Note: the PDK is modified. The flow below ran on ASAP7 with modified .lib files, in which the cells' delays, pin capacitances and power were randomly rescaled. The results are therefore not those of the original ASAP7. The other PDK files (.lef, .gds, wire RC) are unchanged.

==> src/rtl/pc_unit.sv <==
// pc_unit: fetch-address generator for the F stage.
// Handles sequential fetch, branch/jump redirects, exception and ERET redirects,
// and a pending-redirect register. A branch taken during a stall is held there
// until the stall releases, so that branch is not lost.
// adel flags fetch addresses that are misaligned or outside the instruction window.
module pc_unit #(
    parameter int unsigned ADDR_W     = 32,
    parameter logic [31:0] RESET_PC   = 32'h0000_3000,
    parameter logic [31:0] EXC_VECTOR = 32'h0000_4180,
    parameter logic [31:0] IMEM_BASE  = 32'h0000_3000,
    parameter int unsigned IMEM_BYTES = 16384
) (
    input  logic              clk,
    input  logic              reset,
    input  logic              stall,
    input  logic              m_stall,
    input  logic              change,
    input  logic [ADDR_W-1:0] npc,
    input  logic              exc_req,
    input  logic              eret_req,
    input  logic [ADDR_W-1:0] epc,
    output logic [ADDR_W-1:0] pc,
    output logic [ADDR_W-1:0] pc_4add,
    output logic              adel,
    output logic              redirect_pending
);

    localparam logic [ADDR_W-1:0] LP_RESET_PC = ADDR_W'(RESET_PC);
    localparam logic [ADDR_W-1:0] LP_EXC_VEC  = ADDR_W'(EXC_VECTOR);
    // Window bounds carry one extra bit so base + size cannot overflow.
    localparam logic [ADDR_W:0]   LP_LO       = (ADDR_W + 1)'(IMEM_BASE);
    localparam logic [ADDR_W:0]   LP_HI       = LP_LO + (ADDR_W + 1)'(IMEM_BYTES);

    logic [ADDR_W-1:0] r_pc;
    logic              r_pend_valid;
    logic [ADDR_W-1:0] r_pend_target;

    logic              w_hold;
    logic [ADDR_W-1:0] w_pc_plus4;
    logic [ADDR_W-1:0] w_pc_nxt;
    logic              w_pend_valid_nxt;
    logic [ADDR_W-1:0] w_pend_target_nxt;
    logic [ADDR_W:0]   w_pc_ext;

    assign w_hold     = stall | m_stall;
    assign w_pc_plus4 = r_pc + ADDR_W'(4);
    assign w_pc_ext   = {1'b0, r_pc};

    // Next-state selection. Exception and ERET redirects ignore any stall.
    // A live branch target takes precedence over a pending one.
    always_comb begin
        w_pc_nxt          = r_pc;
        w_pend_valid_nxt  = r_pend_valid;
        w_pend_target_nxt = r_pend_target;
        if (exc_req) begin
            w_pc_nxt         = LP_EXC_VEC;
            w_pend_valid_nxt = 1'b0;
        end else if (eret_req) begin
            w_pc_nxt         = epc;
            w_pend_valid_nxt = 1'b0;
        end else if (w_hold) begin
            if (change) begin
                w_pend_target_nxt = npc;
                w_pend_valid_nxt  = 1'b1;
            end
        end else if (change) begin
            w_pc_nxt         = npc;
            w_pend_valid_nxt = 1'b0;
        end else if (r_pend_valid) begin
            w_pc_nxt         = r_pend_target;
            w_pend_valid_nxt = 1'b0;
        end else begin
            w_pc_nxt = w_pc_plus4;
        end
    end

    // PC and pending-redirect registers. Reset is asynchronous and active-low.
    always_ff @(posedge clk or negedge reset) begin
        if (!reset) begin
            r_pc          <= LP_RESET_PC;
            r_pend_valid  <= 1'b0;
            r_pend_target <= '0;
        end else begin
            r_pc          <= w_pc_nxt;
            r_pend_valid  <= w_pend_valid_nxt;
            r_pend_target <= w_pend_target_nxt;
        end
    end

    assign pc               = r_pc;
    assign pc_4add          = w_pc_plus4;
    assign redirect_pending = r_pend_valid;
    assign adel             = (r_pc[1:0] != 2'b00) | (w_pc_ext < LP_LO) | (w_pc_ext >= LP_HI);

endmodule

==> config.mk <==
export PLATFORM = asap7
export DESIGN_NAME = pc_unit
export DESIGN_NICKNAME = d
export VERILOG_FILES = /design/src/rtl/pc_unit.sv
export SDC_FILE = /design/constraint.sdc
export NUM_CORES = 1
export LEC_CHECK = 0
export BUFFER_PORTS_ARGS = -buffer_cell BUFx2_ASAP7_75t_R
export CORE_UTILIZATION = 35
export CORNER = TC
export DETAILED_ROUTE_END_ITERATION = 8
export PLACE_DENSITY_LB_ADDON = 0.1
export SYNTH_ARGS = -nofsm -noshare
export SYNTH_HDL_FRONTEND = slang
export SYNTH_SLANG_ARGS = --single-unit
export TC_NLDM_LIB_FILES = /design/modified/asap7sc7p5t_AO_RVT_TT_nldm_211120.lib /design/modified/asap7sc7p5t_INVBUF_RVT_TT_nldm_220122.lib /design/modified/asap7sc7p5t_OA_RVT_TT_nldm_211120.lib /design/modified/asap7sc7p5t_SIMPLE_RVT_TT_nldm_211120.lib /design/modified/asap7sc7p5t_SEQ_RVT_TT_nldm_220123.lib
==> constraint.sdc <==
# times in ps, capacitances in fF
create_clock -name clk -period 480 [get_ports clk]
set_input_delay 24 -clock clk [delete_from_list [all_inputs] [get_ports clk]]
set_output_delay 24 -clock clk [all_outputs]
set_load 2 [all_outputs]
==> asap7_excerpts/config.mk <==
# Some lines of asap7/config.mk
# A value set with ?= is a default, which the design's own settings replace.
export DONT_USE_CELLS          = *x1p*_ASAP7* *xp*_ASAP7*
export DONT_USE_CELLS          += SDF* ICG*
export PLACE_DENSITY ?= 0.60
export MIN_ROUTING_LAYER       ?= M2
export MIN_CLK_ROUTING_LAYER   ?= M4
export MAX_ROUTING_LAYER       ?= M7
==> asap7_excerpts/tech.lef <==
# Some lines of asap7/lef/asap7_tech_1x_201209.lef
LAYER M2
  TYPE ROUTING ;
  DIRECTION HORIZONTAL ;
  WIDTH 0.018 ;
  PITCH 0.045 0.036 ;
END M2
LAYER M3
  TYPE ROUTING ;
  DIRECTION VERTICAL ;
  PITCH 0.036 ;
  WIDTH 0.018 ;
END M3
LAYER M4
  TYPE ROUTING ;
  DIRECTION HORIZONTAL ;
  PITCH 0.048 ;
  WIDTH 0.024 ;
END M4
LAYER M5
  TYPE ROUTING ;
  DIRECTION VERTICAL ;
  PITCH 0.048 ;
  WIDTH 0.024 ;
END M5
LAYER M6
  TYPE ROUTING ;
  DIRECTION HORIZONTAL ;
  PITCH 0.064 ;
  WIDTH 0.032 ;
END M6
LAYER M7
  TYPE ROUTING ;
  DIRECTION VERTICAL ;
  PITCH 0.064 ;
  WIDTH 0.032 ;
  TYPE ROUTING ;
  DIRECTION VERTICAL ;
END M7
# Some lines of asap7/lef/asap7sc7p5t_28_R_1x_220121a.lef
SITE asap7sc7p5t
  CLASS CORE ;
  SIZE 0.054 BY 0.270 ;
END asap7sc7p5t
==> asap7_excerpts/setRC.tcl <==
# Some lines of asap7/setRC.tcl
# kohm/um and fF/um, for estimates until the routed wires are extracted.
set_layer_rc -layer M2 -resistance 4.62311E-02 -capacitance 1.84542E-01
set_layer_rc -layer M3 -resistance 3.63251E-02 -capacitance 1.53955E-01
set_layer_rc -layer M4 -resistance 2.03083E-02 -capacitance 1.89434E-01
set_layer_rc -layer M5 -resistance 1.93005E-02 -capacitance 1.71593E-01
set_layer_rc -layer M6 -resistance 1.18619E-02 -capacitance 1.76146E-01
set_layer_rc -layer M7 -resistance 1.25311E-02 -capacitance 1.47030E-01
set_wire_rc -signal -resistance 3.23151E-02 -capacitance 1.73323E-01
set_wire_rc -clock -resistance 5.13971E-02 -capacitance 1.44549E-01
==> asap7_excerpts/modified/cells.lib <==
/* modified .lib: these are not the original PDK's values */
/* An excerpt, not the whole library; the values are the modified ones that the flow read. It holds,
   for a selection of cell families, the type with the most instances after synthesis of the first
   run. It also covers part of the worst setup path after synthesis of the first run. Delay tables
   are given for some arcs of that path, cut to the rows and columns near its slews and loads.
   Further tables are examples, with their first few index points only. Units and nominal
   conditions, the same in each file, are given once. Everything else is left out. */
/* /design/modified/asap7sc7p5t_AO_RVT_TT_nldm_211120.lib (modified) */
library (asap7sc7p5t_AO_RVT_TT_nldm_211120) {
  delay_model : table_lookup;
  capacitive_load_unit (1,ff);
  leakage_power_unit : "1pW";
  time_unit : "1ps";
  voltage_unit : "1V";
  nom_voltage : 0.7;
  lu_table_template (delay_template_7x7_x1) {
    variable_1 : input_net_transition;
    variable_2 : total_output_net_capacitance;
  }
  power_lut_template (power_template_7x7_x1) {
    variable_1 : input_transition_time;
    variable_2 : total_output_net_capacitance;
  }
  cell (AO21x1_ASAP7_75t_R) {
    area : 0.08748;
    leakage_power () {
      value : 64.3065;
    }
    pin (Y) {
      direction : output;
      function : "(A1 * A2) + (B)";
      internal_power () {
        related_pin : "B";
        when : "(!A1 * !A2)";
        rise_power (power_template_7x7_x1) {
          index_1 ("5, 10");
          index_2 ("0.72, 1.44, 2.88");
          values ( \
            "0.0747933, 0.0777932, 0.0802493", \
            "0.0717149, 0.0745454, 0.0770917" \
          );
        }
      }
    }
    pin (A1) {
      direction : input;
      capacitance : 0.505983;
    }
    pin (A2) {
      direction : input;
      capacitance : 0.518718;
    }
    pin (B) {
      direction : input;
      capacitance : 0.519371;
    }
  }
  cell (AOI21x1_ASAP7_75t_R) {
    area : 0.11664;
    pin (Y) {
      direction : output;
      function : "(!A1 * !B) + (!A2 * !B)";
      timing () {
        related_pin : "A2";
        timing_sense : negative_unate;
        timing_type : combinational;
        cell_rise (delay_template_7x7_x1) {
          index_1 ("10, 20, 40");
          index_2 ("0.72, 1.44, 2.88, 5.76");
          values ( \
            "14.4146, 17.966, 24.9199, 38.7861", \
            "17.5042, 21.2904, 28.2933, 42.1534", \
            "21.9187, 26.4816, 34.5201, 48.7578" \
          );
        }
      }
    }
    pin (A1) {
      direction : input;
      capacitance : 1.01239;
    }
    pin (A2) {
      direction : input;
      capacitance : 0.876593;
    }
    pin (B) {
      direction : input;
      capacitance : 1.03228;
    }
  }
}
/* /design/modified/asap7sc7p5t_INVBUF_RVT_TT_nldm_220122.lib (modified) */
library (asap7sc7p5t_INVBUF_RVT_TT_nldm_211120) {
  lu_table_template (delay_template_7x7_x1) {
    variable_1 : input_net_transition;
    variable_2 : total_output_net_capacitance;
  }
  cell (BUFx2_ASAP7_75t_R) {
    area : 0.0729;
    leakage_power () {
      value : 66.8487;
    }
    pin (Y) {
      direction : output;
      function : "A";
    }
    pin (A) {
      direction : input;
      capacitance : 0.587707;
    }
  }
  cell (BUFx6f_ASAP7_75t_R) {
    area : 0.1458;
    pin (Y) {
      direction : output;
      function : "A";
      timing () {
        related_pin : "A";
        timing_sense : positive_unate;
        timing_type : combinational;
        cell_fall (delay_template_7x7_x1) {
          index_1 ("10, 20, 40, 80");
          index_2 ("5.76, 11.52");
          values ( \
            "17.5439, 20.8592", \
            "20.6614, 23.9771", \
            "26.05, 29.4809", \
            "33.5397, 37.1137" \
          );
        }
      }
    }
    pin (A) {
      direction : input;
      capacitance : 1.32316;
    }
  }
  cell (INVx1_ASAP7_75t_R) {
    area : 0.04374;
    leakage_power () {
      value : 41.9502;
    }
    pin (Y) {
      direction : output;
      function : "!A";
      timing () {
        related_pin : "A";
        timing_sense : negative_unate;
        timing_type : combinational;
        cell_rise (delay_template_7x7_x1) {
          index_1 ("5, 10");
          index_2 ("0.72, 1.44");
          values ( \
            "6.28551, 8.95554", \
            "7.91642, 10.5705" \
          );
        }
      }
    }
    pin (A) {
      direction : input;
      capacitance : 0.588932;
    }
  }
}
/* /design/modified/asap7sc7p5t_OA_RVT_TT_nldm_211120.lib (modified) */
library (asap7sc7p5t_OA_RVT_TT_nldm_211120) {
  lu_table_template (delay_template_7x7_x1) {
    variable_1 : input_net_transition;
    variable_2 : total_output_net_capacitance;
  }
  cell (OA21x2_ASAP7_75t_R) {
    area : 0.10206;
    leakage_power () {
      value : 92.4674;
    }
    pin (Y) {
      direction : output;
      function : "(A1 * B) + (A2 * B)";
      timing () {
        related_pin : "A1";
        timing_sense : positive_unate;
        timing_type : combinational;
        cell_rise (delay_template_7x7_x1) {
          index_1 ("5, 10");
          index_2 ("1.44, 2.88");
          values ( \
            "23.3487, 27.4311", \
            "25.0323, 29.1119" \
          );
        }
      }
    }
    pin (A1) {
      direction : input;
      capacitance : 0.571325;
    }
    pin (A2) {
      direction : input;
      capacitance : 0.602438;
    }
    pin (B) {
      direction : input;
      capacitance : 0.589834;
    }
  }
}
/* /design/modified/asap7sc7p5t_SIMPLE_RVT_TT_nldm_211120.lib (modified) */
library (asap7sc7p5t_SIMPLE_RVT_TT_nldm_211120) {
  lu_table_template (delay_template_7x7_x1) {
    variable_1 : input_net_transition;
    variable_2 : total_output_net_capacitance;
  }
  power_lut_template (power_template_7x7_x1) {
    variable_1 : input_transition_time;
    variable_2 : total_output_net_capacitance;
  }
  cell (AND2x2_ASAP7_75t_R) {
    area : 0.08748;
    leakage_power () {
      value : 112.34;
    }
    pin (Y) {
      direction : output;
      function : "(A * B)";
      timing () {
        related_pin : "A";
        timing_sense : positive_unate;
        timing_type : combinational;
        cell_rise (delay_template_7x7_x1) {
          index_1 ("5, 10");
          index_2 ("1.44, 2.88");
          values ( \
            "16.0897, 19.0566", \
            "17.0927, 20.0506" \
          );
        }
      }
    }
    pin (A) {
      direction : input;
      capacitance : 0.439827;
    }
    pin (B) {
      direction : input;
      capacitance : 0.478953;
    }
  }
  cell (NAND2x1_ASAP7_75t_R) {
    area : 0.08748;
    leakage_power () {
      value : 55.6537;
    }
    pin (Y) {
      direction : output;
      function : "(!A) + (!B)";
      timing () {
        related_pin : "A";
        timing_sense : negative_unate;
        timing_type : combinational;
        cell_rise (delay_template_7x7_x1) {
          index_1 ("5, 10, 20");
          index_2 ("0.72, 1.44, 2.88");
          values ( \
            "12.0374, 15.4759, 22.1824", \
            "14.0273, 17.5786, 24.2628", \
            "18.2708, 21.7552, 28.5222" \
          );
        }
      }
    }
    pin (A) {
      direction : input;
      capacitance : 1.17832;
    }
    pin (B) {
      direction : input;
      capacitance : 1.17849;
    }
  }
  cell (NOR2x1_ASAP7_75t_R) {
    area : 0.08748;
    leakage_power () {
      value : 31.1839;
    }
    pin (Y) {
      direction : output;
      function : "(!A * !B)";
      timing () {
        related_pin : "A";
        timing_sense : negative_unate;
        timing_type : combinational;
        cell_rise (delay_template_7x7_x1) {
          index_1 ("5, 10, 20");
          index_2 ("0.72, 1.44");
          values ( \
            "10.6356, 13.8507", \
            "12.3586, 15.5991", \
            "15.0944, 18.7002" \
          );
        }
      }
      internal_power () {
        related_pin : "B";
        rise_power (power_template_7x7_x1) {
          index_1 ("5, 10");
          index_2 ("0.72, 1.44, 2.88");
          values ( \
            "0.171061, 0.174413, 0.176822", \
            "0.165637, 0.170796, 0.172227" \
          );
        }
      }
    }
    pin (A) {
      direction : input;
      capacitance : 1.14155;
    }
    pin (B) {
      direction : input;
      capacitance : 1.15959;
    }
  }
  cell (OR2x2_ASAP7_75t_R) {
    area : 0.08748;
    pin (Y) {
      direction : output;
      function : "(A) + (B)";
      timing () {
        related_pin : "B";
        timing_sense : positive_unate;
        timing_type : combinational;
        cell_rise (delay_template_7x7_x1) {
          index_1 ("20, 40, 80");
          index_2 ("1.44, 2.88");
          values ( \
            "31.6466, 36.2911", \
            "39.3395, 44.0833", \
            "49.8689, 54.7941" \
          );
        }
      }
    }
    pin (A) {
      direction : input;
      capacitance : 0.46618;
    }
    pin (B) {
      direction : input;
      capacitance : 0.479103;
    }
  }
  cell (OR3x1_ASAP7_75t_R) {
    area : 0.08748;
    leakage_power () {
      value : 40.5025;
    }
    pin (Y) {
      direction : output;
      function : "(A) + (B) + (C)";
    }
    pin (A) {
      direction : input;
      capacitance : 0.544188;
    }
    pin (B) {
      direction : input;
      capacitance : 0.508817;
    }
    pin (C) {
      direction : input;
      capacitance : 0.50908;
    }
  }
  cell (OR4x1_ASAP7_75t_R) {
    area : 0.10206;
    pin (Y) {
      direction : output;
      function : "(A) + (B) + (C) + (D)";
      timing () {
        related_pin : "B";
        timing_sense : positive_unate;
        timing_type : combinational;
        cell_fall (delay_template_7x7_x1) {
          index_1 ("20, 40");
          index_2 ("0.72, 1.44, 2.88");
          values ( \
            "51.8001, 57.4138, 66.5141", \
            "58.2041, 63.7989, 72.9551" \
          );
        }
      }
    }
    pin (A) {
      direction : input;
      capacitance : 0.548481;
    }
    pin (B) {
      direction : input;
      capacitance : 0.507707;
    }
    pin (C) {
      direction : input;
      capacitance : 0.503955;
    }
    pin (D) {
      direction : input;
      capacitance : 0.521853;
    }
  }
  cell (OR5x1_ASAP7_75t_R) {
    area : 0.11664;
    pin (Y) {
      direction : output;
      function : "(A) + (B) + (C) + (D) + (E)";
      timing () {
        related_pin : "D";
        timing_sense : positive_unate;
        timing_type : combinational;
        cell_fall (delay_template_7x7_x1) {
          index_1 ("5, 10, 20");
          index_2 ("1.44, 2.88");
          values ( \
            "67.9119, 77.9637", \
            "69.51, 79.5204", \
            "72.2742, 82.3191" \
          );
        }
      }
    }
    pin (A) {
      direction : input;
      capacitance : 0.475328;
    }
    pin (B) {
      direction : input;
      capacitance : 0.432094;
    }
    pin (C) {
      direction : input;
      capacitance : 0.430566;
    }
    pin (D) {
      direction : input;
      capacitance : 0.431145;
    }
    pin (E) {
      direction : input;
      capacitance : 0.465468;
    }
  }
  cell (OR5x2_ASAP7_75t_R) {
    area : 0.13122;
    pin (Y) {
      direction : output;
      function : "(A) + (B) + (C) + (D) + (E)";
      timing () {
        related_pin : "A";
        timing_sense : positive_unate;
        timing_type : combinational;
        cell_fall (delay_template_7x7_x1) {
          index_1 ("40, 80, 160");
          index_2 ("1.44, 2.88");
          values ( \
            "75.86, 83.0404", \
            "90.6526, 97.9045", \
            "113.101, 120.37" \
          );
        }
      }
    }
    pin (A) {
      direction : input;
      capacitance : 0.475737;
    }
    pin (B) {
      direction : input;
      capacitance : 0.43192;
    }
    pin (C) {
      direction : input;
      capacitance : 0.430223;
    }
    pin (D) {
      direction : input;
      capacitance : 0.43162;
    }
    pin (E) {
      direction : input;
      capacitance : 0.465698;
    }
  }
  cell (TIEHIx1_ASAP7_75t_R) {
    area : 0.04374;
    leakage_power () {
      value : 0.710235;
    }
    pin (H) {
      direction : output;
      function : "1";
    }
  }
  cell (XNOR2x2_ASAP7_75t_R) {
    area : 0.16038;
    leakage_power () {
      value : 127.73;
    }
    pin (Y) {
      direction : output;
      function : "(A * B) + (!A * !B)";
      timing () {
        related_pin : "A";
        timing_sense : positive_unate;
        timing_type : combinational;
        when : "B";
        cell_rise (delay_template_7x7_x1) {
          index_1 ("5, 10, 20");
          index_2 ("1.44, 2.88, 5.76");
          values ( \
            "29.9411, 34.9941, 43.6717", \
            "31.5197, 36.5721, 45.2514", \
            "34.5936, 39.6292, 48.2762" \
          );
        }
      }
    }
    pin (A) {
      direction : input;
      capacitance : 0.992108;
    }
    pin (B) {
      direction : input;
      capacitance : 0.959155;
    }
  }
}
/* /design/modified/asap7sc7p5t_SEQ_RVT_TT_nldm_220123.lib (modified) */
library (asap7sc7p5t_SEQ_RVT_TT_nldm_220123) {
  lu_table_template (delay_template_7x7) {
    variable_1 : input_net_transition;
    variable_2 : total_output_net_capacitance;
  }
  power_lut_template (passive_power_template_7x1) {
    variable_1 : input_transition_time;
  }
  cell (DFFASRHQNx1_ASAP7_75t_R) {
    area : 0.37908;
    leakage_power () {
      value : 210.645;
    }
    pin (QN) {
      direction : output;
      function : "IQN";
      timing () {
        related_pin : "CLK";
        timing_sense : non_unate;
        timing_type : rising_edge;
        cell_fall (delay_template_7x7) {
          index_1 ("5, 10");
          index_2 ("5.76, 11.52");
          values ( \
            "98.3873, 124.757", \
            "100.497, 126.873" \
          );
        }
      }
    }
    pin (CLK) {
      direction : input;
      capacitance : 0.509189;
      internal_power () {
        when : "(!D * !RESETN * !SETN * !QN)";
        rise_power (passive_power_template_7x1) {
          index_1 ("5, 10");
          values ( \
            "0.349788, 0.345981" \
          );
        }
      }
    }
    pin (D) {
      direction : input;
      capacitance : 0.617847;
    }
    pin (RESETN) {
      direction : input;
      capacitance : 0.813769;
    }
    pin (SETN) {
      direction : input;
      capacitance : 1.1874;
    }
    ff (IQN,IQNN) {
      clear : "!SETN";
      clocked_on : "CLK";
      next_state : "!D";
      preset : "!RESETN";
    }
  }
}
(results with the modified .lib)
==> Word-level counts from Yosys, hierarchy flattened <==
Index checks and enable logic that the tools add are counted.
{ "op_classes": {"n_addsub": 1, "n_lt_le_gt_ge": 2, "eq_ne": 2, "n_mux": 9, "bitwise": 5, "reduce_logical": 2} }
{ "ops": {"columns": ["op", "n"], "rows": [
  ["32-bit 2-to-1 mux", 5],
  ["32-bit by 3-bit adder with 32-bit output (second input constant)", 1],
  ["32-bit by 15-bit >= comparator with 1-bit output (second input constant)", 1],
  ["32-bit by 14-bit less-than comparator with 1-bit output (second input constant)", 1],
  ["1-bit 2-to-1 mux", 4],
  ["4-bit inequality test (second input constant)", 1],
  ["4-bit AND reduction", 1],
  ["3-bit inequality test (second input constant)", 1],
  ["1-bit OR", 3],
  ["1-bit inverter", 2],
  ["2-bit nonzero test", 1]
]} }
{ "word_totals": {"register_bits": 65, "out_inout_bits": 66} }

==> Depth between registers and ports, before layout <==
Gate-level depths: netlist of the first run.
{ "depth": {"ltp_word": 6, "depth_mapped": 9, "depth_no_buf": 6} }

==> Worst setup path after synthesis of the first run <==
OpenSTA, ideal clock, no wires.
{ "synth_timing": {"kind": "reg2reg", "start": "register r_pc[2] (netlist: pc[2])", "end": "register r_pc[27] (netlist: pc[27])", "arrival_ps": 449.0, "required_ps": 451.3, "slack_ps": 2.3, "stages_incl_launch_ff": 8, "path_buffers": 1, "synth_period_minus_slack_ps": 477.7, "cell_sequence": "DFFASRHQNx1 > OR5x2 > OR4x1 > BUFx6f > OR5x1 > AOI21x1 > OR2x2 > AO221x2"} }
{ "synth_between": {"elab_chain_len": 6} }
{ "synth_rtl": {"columns": ["item", "line_no", "source"], "rows": [
  ["start, declared", "34", "logic [ADDR_W-1:0] r_pc;"],
  ["start signal, assigned", "84", "r_pc <= w_pc_nxt;"],
  ["32-bit by 3-bit adder with 32-bit output", "46", "assign w_pc_plus4 = r_pc + ADDR_W'(4);"],
  ["named net pc_4add[27]", "23", "output logic [ADDR_W-1:0] pc_4add,"],
  ["32-bit 2-to-1 mux", "69", "end else if (r_pend_valid) begin"],
  ["32-bit 2-to-1 mux", "66", "end else if (change) begin"],
  ["32-bit 2-to-1 mux", "61", "end else if (w_hold) begin"],
  ["32-bit 2-to-1 mux", "58", "end else if (eret_req) begin"],
  ["32-bit 2-to-1 mux", "55", "if (exc_req) begin"]
]} }
The timed path passes the listed nets, and every way through them passes these cells. The select of a mux whose other input is x is not followed.
A chain may end at the register's enable or synchronous reset.

==> Worst setup path in the final report of the first run <==
{ "layout_timing": {"start": "register r_pc[5] (netlist: pc[5])", "end": "output pc_4add[29]"} }
{ "layout_between": {"elab_chain_len": 1} }
{ "layout_rtl": {"columns": ["item", "line_no"], "rows": [
  ["32-bit by 3-bit adder with 32-bit output", "46"],
  ["end, declared", "23"]
]} }
No other way between the ends.

==> Use of the excerpt's cells after synthesis of the first run <==
{ "synth_cell_usage": {"columns": ["cell_type", "n", "total_area_um2"], "rows": [
  ["AO21x1", 77, 6.736],
  ["DFFASRHQNx1", 65, 24.640],
  ["NOR2x1", 48, 4.199],
  ["INVx1", 47, 2.056],
  ["BUFx2", 39, 2.843],
  ["OR3x1", 31, 2.712],
  ["OA21x2", 23, 2.347],
  ["XNOR2x2", 13, 2.085],
  ["AND2x2", 12, 1.050],
  ["OR2x2", 12, 1.050],
  ["OR4x1", 11, 1.123],
  ["AOI21x1", 9, 1.050],
  ["NAND2x1", 8, 0.700],
  ["OR5x1", 4, 0.467],
  ["BUFx6f", 1, 0.146],
  ["OR5x2", 1, 0.131],
  ["TIEHIx1", 1, 0.044],
  ["other types (19)", 91, 11.474],
  ["total", 493, 64.852]
]} }

==> Worst setup path after synthesis of the first run, arc by arc <==
OpenSTA, ideal clock, no wires.
{ "synth_path_start": {"kind": "reg2reg", "launch_clock_arrival_ps": 0.0} }
{ "synth_path_arcs": {"columns": ["cell_type", "pins", "edges", "input_slew_ps", "fanout", "load_cap_fF", "arc_delay_ps"], "rows": [
  ["DFFASRHQNx1", "CLK->QN", "rise->fall", 0.0, 8, 6.70, 100.6],
  ["OR5x2", "A->Y", "fall->fall", 75.9, 3, 1.96, 91.8],
  ["OR4x1", "B->Y", "fall->fall", 31.3, 1, 1.32, 60.1],
  ["BUFx6f", "A->Y", "fall->fall", 25.7, 10, 8.11, 23.6],
  ["OR5x1", "D->Y", "fall->fall", 12.5, 3, 1.80, 72.7],
  ["AOI21x1", "A2->Y", "fall->rise", 34.0, 2, 2.48, 30.5],
  ["OR2x2", "B->Y", "rise->rise", 41.1, 1, 0.44, 36.3],
  ["AO221x2", "B2->Y", "rise->rise", 11.0, 1, 0.62, 33.4]
]} }
{ "synth_path_end": {"arrival_ps": 449.0, "required_ps": 451.3, "slack_ps": 2.3} }

(results with the modified .lib)
==> results.py, run 1 <==
metrics = {
    "logic_synthesis": {
        "synth_area_leaders": "DFFASRHQNx1 (38%), AO21x1 (10%), NOR2x1 (6.5%), BUFx2 (4.4%), OR3x1 (4.2%)",
        "synth_top_cell_area_share_pct": 37.99,
        "ys_types": 36,
        "ys.warnings.count": 1,
        "ys_ff_latch": 65,
        "syn-cell-area_um2": 64.85,
        "syn_area_per_cell_um2": 0.1315,
        "syn_inst": 493,
        "synth_comb_area_leader": "compound AO/OA/AOI/OAI gates",
        "synthFlopType": "DFFASRHQNx1",
        "synth_xor_area_share_pct": 3.732,
        "seq_area_frac_synth_pct": 37.99,
        "ys_async_sr_fraction_pct": 100.0,
        "yosysTopAreaCell": "DFFASRHQNx1",
        "synthAdderAreaFrac_pct": 0,
        "synth-simple-area-share_pct": 19.94,
        "synth-compound-area-share_pct": 29.90,
    },
    "run_status": {
        "outcome": "complete, no violations",
    },
    "finish": {
        "mostFrequentLayoutCell": "BUFx2",
        "finish.utilization_pct": 46.24,
        "num-nets-final": 811,
        "antenna_cells": 0,
        "drive_above_1_share_pct": 42.24,
        "most-common-layout-cells": "BUFx2 (192), AO21x1 (77), DFFASRHQNx1 (65), TIEHIx1 (65), NOR2x1 (48)",
        "syn2layout_area_growth_pct": 30.46,
    },
    "die": {
        "ioPinCount": 137,
        "rows": 50,
        "die_x_um": 15.61,
        "placeableCoreArea_um2": 183.0,
        "die_height_um": 15.61,
        "start_util_pct": 35.44,
        "die_area_um2": 243.7,
    },
    "setup_path": {
        "worst_ep_required_time_ps": 456,
        "critical_path.endpoint_type": "output pin",
        "rrSetupSlack_ps": 31,
        "startpoint_type": "flip-flop",
        "ff2ff_path_depth": 6,
        "path_buf_inv": 1,
        "critPathTopFamily": "simple AND/OR/NAND/NOR gates",
        "r2r-end": "pc[27]",
        "crit_type": "reg2out",
        "crit_fanout": 5,
        "reg2reg_from": "pc[5]",
        "cp_common_cell": "OR4x1",
        "crit_start": "pc[5]",
        "crit_path_end": "pc_4add[29]",
        "arrival_ps": 453,
        "crit_cells": 5,
        "slowest_delay_ps": 90,
        "slowest_stage": "OR5x2",
        "cp_cell_sequence": "OR5x2, OR4x1, OR4x1, XNOR2x2, BUFx3",
    },
    "cts": {
        "cts_tree": "done",
        "cts.sinks": 65,
        "numCtsBuffers": 9,
        "cts-htree-levels": 3,
        "cts_max_path_buffers": 2,
        "clkLatencyLatePin_ps": 56,
        "clk_pin_slew_worst_paths_ps": 19,
        "clockRootBuffer": "BUFx4",
    },
    "power": {
        "total_power_mw": 0.4631,
        "ir_drop_mv": 1.433,
        "p_per_area_nw_per_um2": 5473,
        "power_leakage_nw": 32.55,
    },
    "timing": {
        "drv_slew": 0,
        "timing.final.crit_share_pct": 99.32,
        "skew_ps": 3.501,
        "hold_viol_final": 0,
        "setup_viol": 0,
        "grt_setup_unrepaired": "yes",
        "finalCriticalPeriod_ps": 476.7,
        "setup_slack_ps": 3.285,
        "relSlewSlack_pct": 53.83,
        "tightest_slew_ps": 147.8,
        "clock.fmax_mhz": 2098,
        "whs_ps": 3.140,
    },
    "place": {
        "gp_congestion": 0.5738,
        "dp_slack_ps": 33.78,
        "numPortBuffers": 136,
        "hpwlAfterDp_um": 1430,
    },
    "min_path": {
        "hold_class": "in2reg",
    },
    "grt": {
        "grt_pass1_vias": 5676,
        "grt_overflow": 0,
        "grt_pass1_wl_um": 3036,
        "grt_usage_pct": 10.06,
        "grt_max_degree": 48,
    },
    "route": {
        "drt_wl_total_um": 2035,
        "wl_per_cell_um": 2.420,
        "dr.pass1.iters": 4,
        "drtIter0Drc": 137,
        "vias_per_cell": 7.136,
        "drc": 0,
        "num_vias": 6001,
        "final_antenna_net_count": 0,
    },
    "run": {
        "drv_cap": 0,
    },
}
stage by stage:
step	cells	instance area, um^2	TNS, ps
2_1_floorplan	557	67.65	0
3_3_place_gp	772	79.17	0
5_1_grt	841	84.61	-7.744
3_5_place_dp	772	79.17	0
4_1_cts	827	83.56	0
6_report	841	84.61	0
cell usage after synthesis, drive strengths merged (8+ instances only):
| cell type | n |
|---|---|
| AO21 | 77 |
| DFFASRHQN | 65 |
| NOR2 | 48 |
| INV | 47 |
| BUF | 43 |
| OR3 | 31 |
| OA21 | 23 |
| OA211 | 18 |
| OAI21 | 18 |
| AO221 | 16 |
| XNOR2 | 14 |
| AND2 | 13 |
| AO32 | 12 |
| OR2 | 12 |
| OR4 | 11 |
| AOI21 | 9 |
| NAND2 | 8 |
metal layers:
| metal | vias to the layer above | global-route usage, % | routed length [um] |
|---|---|---|---|
| M1 | 2174 | - | - |
| M2 | 3320 | 22.10 | 775 |
| M3 | 423 | 20.71 | 997 |
| M4 | 84 | 2.866 | 182 |
| M5 | 0 | 3.331 | 79 |
| M6 | 0 | 0 | 0 |
| M7 | - | 0 | 0 |
worst register-to-register path, stage by stage (launching register included):
cell and delay [ps]:
DFFASRHQNx1 80, OR5x2 90, OR4x1 78, OR5x1 85, AOI21x1 25, OR2x2 34, AO221x2 35
registers in the layout, indices dropped and copies added (netlist names):
signal            flops
redirect_pending      1
pc                   32
r_pend_target        32
how the worst min path moves through the flow:
stage,depth (start not counted),to,start
after floorplan,0,pc[12],reset
after global placement,1,pc[27],reset
after detailed placement,1,pc[27],reset
after CTS,3,r_pend_target[15],npc[15]
after global routing,3,r_pend_target[8],npc[8]
final,3,r_pend_target[26],npc[26]
what timing repair did:
item	in CTS	in global routing
gates resized for setup	0	2
setup buffers	0	0
hold buffers	43	14
endpoints found under the setup margin	0	2
hold endpoints to repair	69	14
where the power goes:
part           switching, mW  internal [mW]
registers             0.0229          0.203
clock network         0.0613         0.0307
logic                 0.0802         0.0649
layout make-up:
class,count,area (um^2)
clock inverters,1,0.08748
flip-flops and latches,65,24.64
tie cells,65,2.843
multi-input cells,337,34.74
repair buffers,215,16.14
inverters,47,2.070
fillers,1005,98.37
clock buffers,11,1.166
well taps,100,2.916
logic make-up after synthesis:
family / count (synthesis)
other: 1
DFF: 65
xor gates and xnor gates: 15
AOI/OAI and AO/OA: 182
and+or+nand+nor: 140
buffers and inverters: 90
Note: power is estimated with default switching activity, not from simulation.
==> inputs of run 2 (changes only) <==
--- a/config.mk
+++ b/config.mk
@@ -6,6 +6,9 @@
 export NUM_CORES = 1
 export LEC_CHECK = 0
 export BUFFER_PORTS_ARGS = -buffer_cell BUFx2_ASAP7_75t_R
+export CAP_MARGIN = 0
+export CELL_PAD_IN_SITES_DETAIL_PLACEMENT = 1
+export CELL_PAD_IN_SITES_GLOBAL_PLACEMENT = 1
 export CORE_UTILIZATION = 35
 export CORNER = TC
 export DETAILED_ROUTE_END_ITERATION = 8
==> constraint.sdc (replaced) <==
# times in ps, capacitances in fF
create_clock -name clk -period 510 [get_ports clk]
set_input_delay 25.5 -clock clk [delete_from_list [all_inputs] [get_ports clk]]
set_output_delay 25.5 -clock clk [all_outputs]
set_load 2 [all_outputs]
(results with the modified .lib)
==> results.py, run 2 (synthesis gave the netlist of run 1 again) <==
metrics = {
    "place": {
        "gp_congestion": 0.5542,
        "hpwlAfterDp_um": 1465,
        "numPortBuffers": 136,
    },
    "setup_path": {
        "crit_type": "reg2out",
        "startpoint_type": "flip-flop",
        "crit_start": "pc[13]",
        "slowest_delay_ps": 92,
        "cp_cell_sequence": "OR5x1, OR4x2, OR4x1, XNOR2x2, BUFx2",
        "crit_path_end": "pc_4add[29]",
        "arrival_ps": 464,
        "worst_ep_required_time_ps": 485,
        "reg2reg_from": "pc[13]",
        "critical_path.endpoint_type": "output pin",
        "r2r-end": "pc[27]",
        "crit_fanout": 7,
        "rrSetupSlack_ps": 54,
        "slowest_stage": "DFFASRHQNx1",
        "ff2ff_path_depth": 6,
    },
    "timing": {
        "drv_slew": 0,
        "setup_tns_ps": 0,
        "finalCriticalPeriod_ps": 489.8,
        "setup_viol": 0,
        "relSlewSlack_pct": 35.30,
        "timing.final.crit_share_pct": 96.05,
        "hold_viol_final": 0,
        "grt_setup_unrepaired": "no",
        "clock.fmax_mhz": 2042,
        "tightest_slew_ps": 207.0,
        "skew_ps": 3.932,
    },
    "route": {
        "drtIter0Drc": 142,
        "dr.pass1.iters": 4,
        "m3_length_um": 1002,
        "wl_m2_um": 769,
        "m4_length_um": 165,
        "num_vias": 5778,
        "wl_per_cell_um": 2.461,
        "vias_per_cell": 7.064,
        "final_antenna_net_count": 0,
        "drt_wl_total_um": 2013,
        "drc": 0,
    },
    "finish": {
        "fill_cells": 1285,
        "mostFrequentLayoutCell": "BUFx2",
        "seq_area_um2": 24.64,
        "antenna_cells": 0,
        "most-common-layout-cells": "BUFx2 (177), AO21x1 (77), DFFASRHQNx1 (65), TIEHIx1 (65), NOR2x1 (48)",
        "syn2layout_area_growth_pct": 27.68,
        "num-nets-final": 787,
        "drive_above_1_share_pct": 40.39,
        "multi_input_area_um2": 34.76,
    },
    "cts": {
        "clockRootBuffer": "BUFx4",
        "clk_pin_slew_worst_paths_ps": 19,
        "cts-htree-levels": 3,
        "clkLatencyLatePin_ps": 56,
        "cts.sinks": 65,
        "cts_setup_buffers": 0,
        "cts_tree": "done",
        "numCtsBuffers": 9,
        "cts_max_path_buffers": 2,
    },
    "die": {
        "placeableCoreArea_um2": 183.0,
        "start_util_pct": 35.44,
        "die_area_um2": 243.7,
        "ioPinCount": 137,
        "die_x_um": 15.61,
        "die_height_um": 15.61,
        "rows": 50,
    },
    "power": {
        "power_leakage_nw": 31.48,
        "total_power_mw": 0.4316,
        "p_per_area_nw_per_um2": 5212,
        "ir_drop_mv": 1.200,
    },
    "run": {
        "drv_cap": 0,
    },
    "min_path": {
        "hold_class": "in2async",
    },
    "grt": {
        "grt_pass1_wl_um": 3074,
        "grt_pass1_vias": 5862,
        "grt_max_degree": 48,
        "grt_overflow": 0,
        "grt_usage_pct": 10.04,
    },
    "run_status": {
        "outcome": "complete, no violations",
    },
}
run 2: cell count changes in the layout (fill, tap and decap cells not counted), sizes merged:
cell,change
BUF,-23
run 2: worst min-delay path by stage:
| stage | endpoint | slack [ps] |
|---|---|---|
| floorplan | pc[12] | -7 |
| global placement | r_pend_target[26] | 53 |
| detailed placement | r_pend_target[19] | 53 |
| CTS | pc[0] | 2 |
| global route | r_pend_target[26] | 0.7 |
| finish | r_pend_target[19] | 0.4 |
run 2: worst max-delay path, delay by kind of cell (launching register included):
family                    cells  cell delay, ps
DFF                           1              92
buffers and inverters         1              19
and+or+nand+nor               3             245
xor gates and xnor gates      1              51
run 2: per-layer routing:
metal	vias to the layer above	share of wire (%)	track usage, %
M4	91	8.2	3.156
M2	3218	38	21.48
M1	2128	-	-
M6	0	0	0
M3	341	50	21.31
M5	0	3.8	2.795
M7	-	0	0
run 2: what timing repair did:
action / in CTS / in global routing
hold buffers: 39 / 0
gates resized for setup: 0 / 1
setup endpoints to repair: 0 / 1
hold endpoints to repair: 65 / 0
run 2: metrics by stage:
step	instances	hold WS, ps	area, um^2	utilization, %	setup slack, ps
final	818	0.3544	82.80	45.25	20.17
after global routing	818	0.6733	82.80	45.25	7.871
after CTS	818	1.925	82.79	45.24	9.050
after detailed placement	766	52.93	78.63	42.97	41.71
after global placement	766	52.51	78.63	42.97	49.71
after floorplan	557	-7.034	67.65	-	32.34
run 2: final cells by class:
cell class	count	share of cell area, %
flip-flops and latches	65	29.76
inverters	47	2.483
clock buffers	12	1.497
tie cells	65	3.434
repair buffers	191	17.24
well taps	100	3.522
clock inverters	1	0.08804
multi-input cells	337	41.98
run 2: power by group:
group / internal [mW] / switching, mW / leakage, nW / total [mW]
clock network: 0.0301 / 0.0555 / 0.773 / 0.0856
logic: 0.0588 / 0.0737 / 22.8 / 0.133
registers: 0.191 / 0.0223 / 7.95 / 0.213
total: 0.280 / 0.151 / 31.5 / 0.432
==> inputs of run 3 (changes only) <==
--- a/config.mk
+++ b/config.mk
@@ -5,11 +5,11 @@
 export SDC_FILE = /design/constraint.sdc
 export NUM_CORES = 1
 export LEC_CHECK = 0
-export BUFFER_PORTS_ARGS = -buffer_cell BUFx2_ASAP7_75t_R
+export BUFFER_PORTS_ARGS = -buffer_cell BUFx4_ASAP7_75t_R
 export CAP_MARGIN = 0
 export CELL_PAD_IN_SITES_DETAIL_PLACEMENT = 1
 export CELL_PAD_IN_SITES_GLOBAL_PLACEMENT = 1
-export CORE_UTILIZATION = 35
+export CORE_UTILIZATION = 45
 export CORNER = TC
 export DETAILED_ROUTE_END_ITERATION = 8
 export PLACE_DENSITY_LB_ADDON = 0.1
==> constraint.sdc (replaced) <==
# times in ps, capacitances in fF
create_clock -name clk -period 595 [get_ports clk]
set_input_delay 29.75 -clock clk [delete_from_list [all_inputs] [get_ports clk]]
set_output_delay 29.75 -clock clk [all_outputs]
set_load 2 [all_outputs]
(results with the modified .lib)
==> results.py, run 3 (synthesis gave the netlist of run 1 again) <==
metrics = {
    "grt": {
        "grt_pass1_wl_um": 2945,
        "grt_usage_pct": 12.02,
        "grt_max_degree": 66,
        "grt_overflow": 0,
        "grt_pass1_vias": 5622,
    },
    "die": {
        "start_util_pct": 45.74,
        "placeableCoreArea_um2": 141.8,
        "die_x_um": 14.00,
        "rows": 44,
        "die_height_um": 14.00,
        "ioPinCount": 137,
        "die_area_um2": 196.1,
    },
    "place": {
        "dpl_cell_area_um2": 81.37,
        "hpwlAfterDp_um": 1342,
        "numPortBuffers": 136,
        "dp_cells": 744,
        "gp_congestion": 0.5507,
    },
    "cts": {
        "clk_pin_slew_worst_paths_ps": 20,
        "cts-htree-levels": 3,
        "cts-hold-fix-buffers": 27,
        "cts_max_path_buffers": 2,
        "cts.sinks": 65,
        "cts_setup_buffers": 0,
        "post_cts_resized": 0,
        "clkLatencyLatePin_ps": 56,
        "cts_tree": "done",
        "numCtsBuffers": 9,
        "clockRootBuffer": "BUFx4",
    },
    "finish": {
        "mostFrequentLayoutCell": "BUFx4",
        "num-nets-final": 772,
        "most-common-layout-cells": "BUFx4 (145), AO21x1 (77), DFFASRHQNx1 (65), TIEHIx1 (65), NOR2x1 (48)",
        "finish.utilization_pct": 60.52,
        "syn2layout_area_growth_pct": 32.31,
        "final_cell_area_um2": 85.80,
        "antenna_cells": 0,
        "drive_above_1_share_pct": 39.24,
        "fill_cells": 1098,
        "fin_cells": 794,
    },
    "setup_path": {
        "worst_ep_required_time_ps": 565,
        "r2r-end": "pc[18]",
        "cp_cell_sequence": "OR5x2, OR4x1, BUFx3, OR4x1, XNOR2x2, BUFx4",
        "cp_common_cell": "OR4x1",
        "ff2ff_path_depth": 6,
        "reg2reg_from": "pc[2]",
        "path_buf_inv": 2,
        "crit_path_end": "pc_4add[29]",
        "critical_path.endpoint_type": "output pin",
        "crit_fanout": 10,
        "rrSetupSlack_ps": 110,
        "crit_type": "reg2out",
        "arrival_ps": 491,
        "startpoint_type": "flip-flop",
        "critPathTopFamily": "simple AND/OR/NAND/NOR gates",
        "crit_cells": 6,
        "crit_start": "pc[2]",
        "slowest_stage": "DFFASRHQNx1",
        "slowest_delay_ps": 107,
    },
    "timing": {
        "whs_ps": 4.526,
        "drv_slew": 0,
        "setup_tns_ps": 0,
        "hold_viol_final": 0,
        "tightest_slew_ps": 179.9,
        "clock.fmax_mhz": 1919,
        "relSlewSlack_pct": 43.77,
        "setup_viol": 0,
        "grt_setup_unrepaired": "no",
        "timing.final.crit_share_pct": 87.59,
        "finalCriticalPeriod_ps": 521.1,
        "skew_ps": 3.363,
    },
    "route": {
        "wl_m2_um": 665,
        "final_antenna_net_count": 0,
        "m4_length_um": 225,
        "drc": 0,
        "vias_per_cell": 7.378,
        "num_vias": 5858,
        "drtIter0Drc": 113,
        "m3_length_um": 961,
        "drt_wl_total_um": 1931,
        "dr.pass1.iters": 4,
        "wl_per_cell_um": 2.432,
    },
    "min_path": {
        "min_path_cells": 2,
        "hold_class": "in2reg",
    },
    "power": {
        "p_per_area_nw_per_um2": 4597,
        "power_leakage_nw": 34.93,
        "ir_drop_mv": 1.105,
    },
    "run_status": {
        "outcome": "complete, no violations",
    },
    "run": {
        "drv_cap": 0,
    },
}
-- run 3: cell types whose count changed in the layout (fill, tap and decap cells not counted), sizes merged --
| cell | delta |
|---|---|
| BUF | -12 |
-- run 3: how the worst min path moves through the flow --
| stage | slack, ps | to | startpoint |
|---|---|---|---|
| floorplan | -3 | pc[12] | reset |
| global placement | 54 | r_pend_target[19] | reset |
| detailed placement | 54 | r_pend_target[19] | reset |
| CTS | 0.03 | r_pend_target[1] | npc[1] |
| global route | 0.6 | pc[16] | epc[16] |
| finish | 5 | pc[16] | epc[16] |
-- run 3: layout make-up --
type / count / area [um^2] / area share (%)
multi-input combinational: 337 / 34.74 / 40.49
clock buffer: 15 / 1.866 / 2.175
timing repair buffer: 176 / 17.00 / 19.81
tap: 88 / 2.566 / 2.991
clock inverter: 1 / 0.08748 / 0.1020
sequential: 65 / 24.64 / 28.72
tie: 65 / 2.843 / 3.314
inverter: 47 / 2.056 / 2.396
-- run 3: worst register-to-register path, stage delays in order, from the launching register on --
cell and delay [ps]:
DFFASRHQNx1 107, OR4x1 108, OR3x1 89, OR2x2 54
XNOR2x2 42, AO221x1 31, AO32x1 32
-- run 3: metal layers --
metal	vias up	GRT usage, %	share of wire (%)
M7	-	0	0
M5	0	3.969	4.0
M4	100	3.598	12
M3	462	24.86	50
M6	0	0	0
M1	2100	-	-
M2	3196	26.16	34
-- run 3: where the power goes --
part | leakage, nW | internal [mW] | switching [mW]
registers | 7.95 | 0.164 | 0.0211
logic | 25.8 | 0.0576 | 0.0603
clock network | 1.23 | 0.0403 | 0.0514
total | 34.9 | 0.262 | 0.133
-- run 3: metrics by stage --
| stage | worst slack, ps | total power, mW |
|---|---|---|
| 2_1_floorplan | 117.3 | 0.2630 |
| 3_3_place_gp | 118.7 | 0.3010 |
| 3_5_place_dp | 110.1 | 0.3028 |
| 4_1_cts | 76.87 | 0.3941 |
| 5_1_grt | 57.88 | 0.4066 |
| 6_report | 73.86 | 0.3945 |
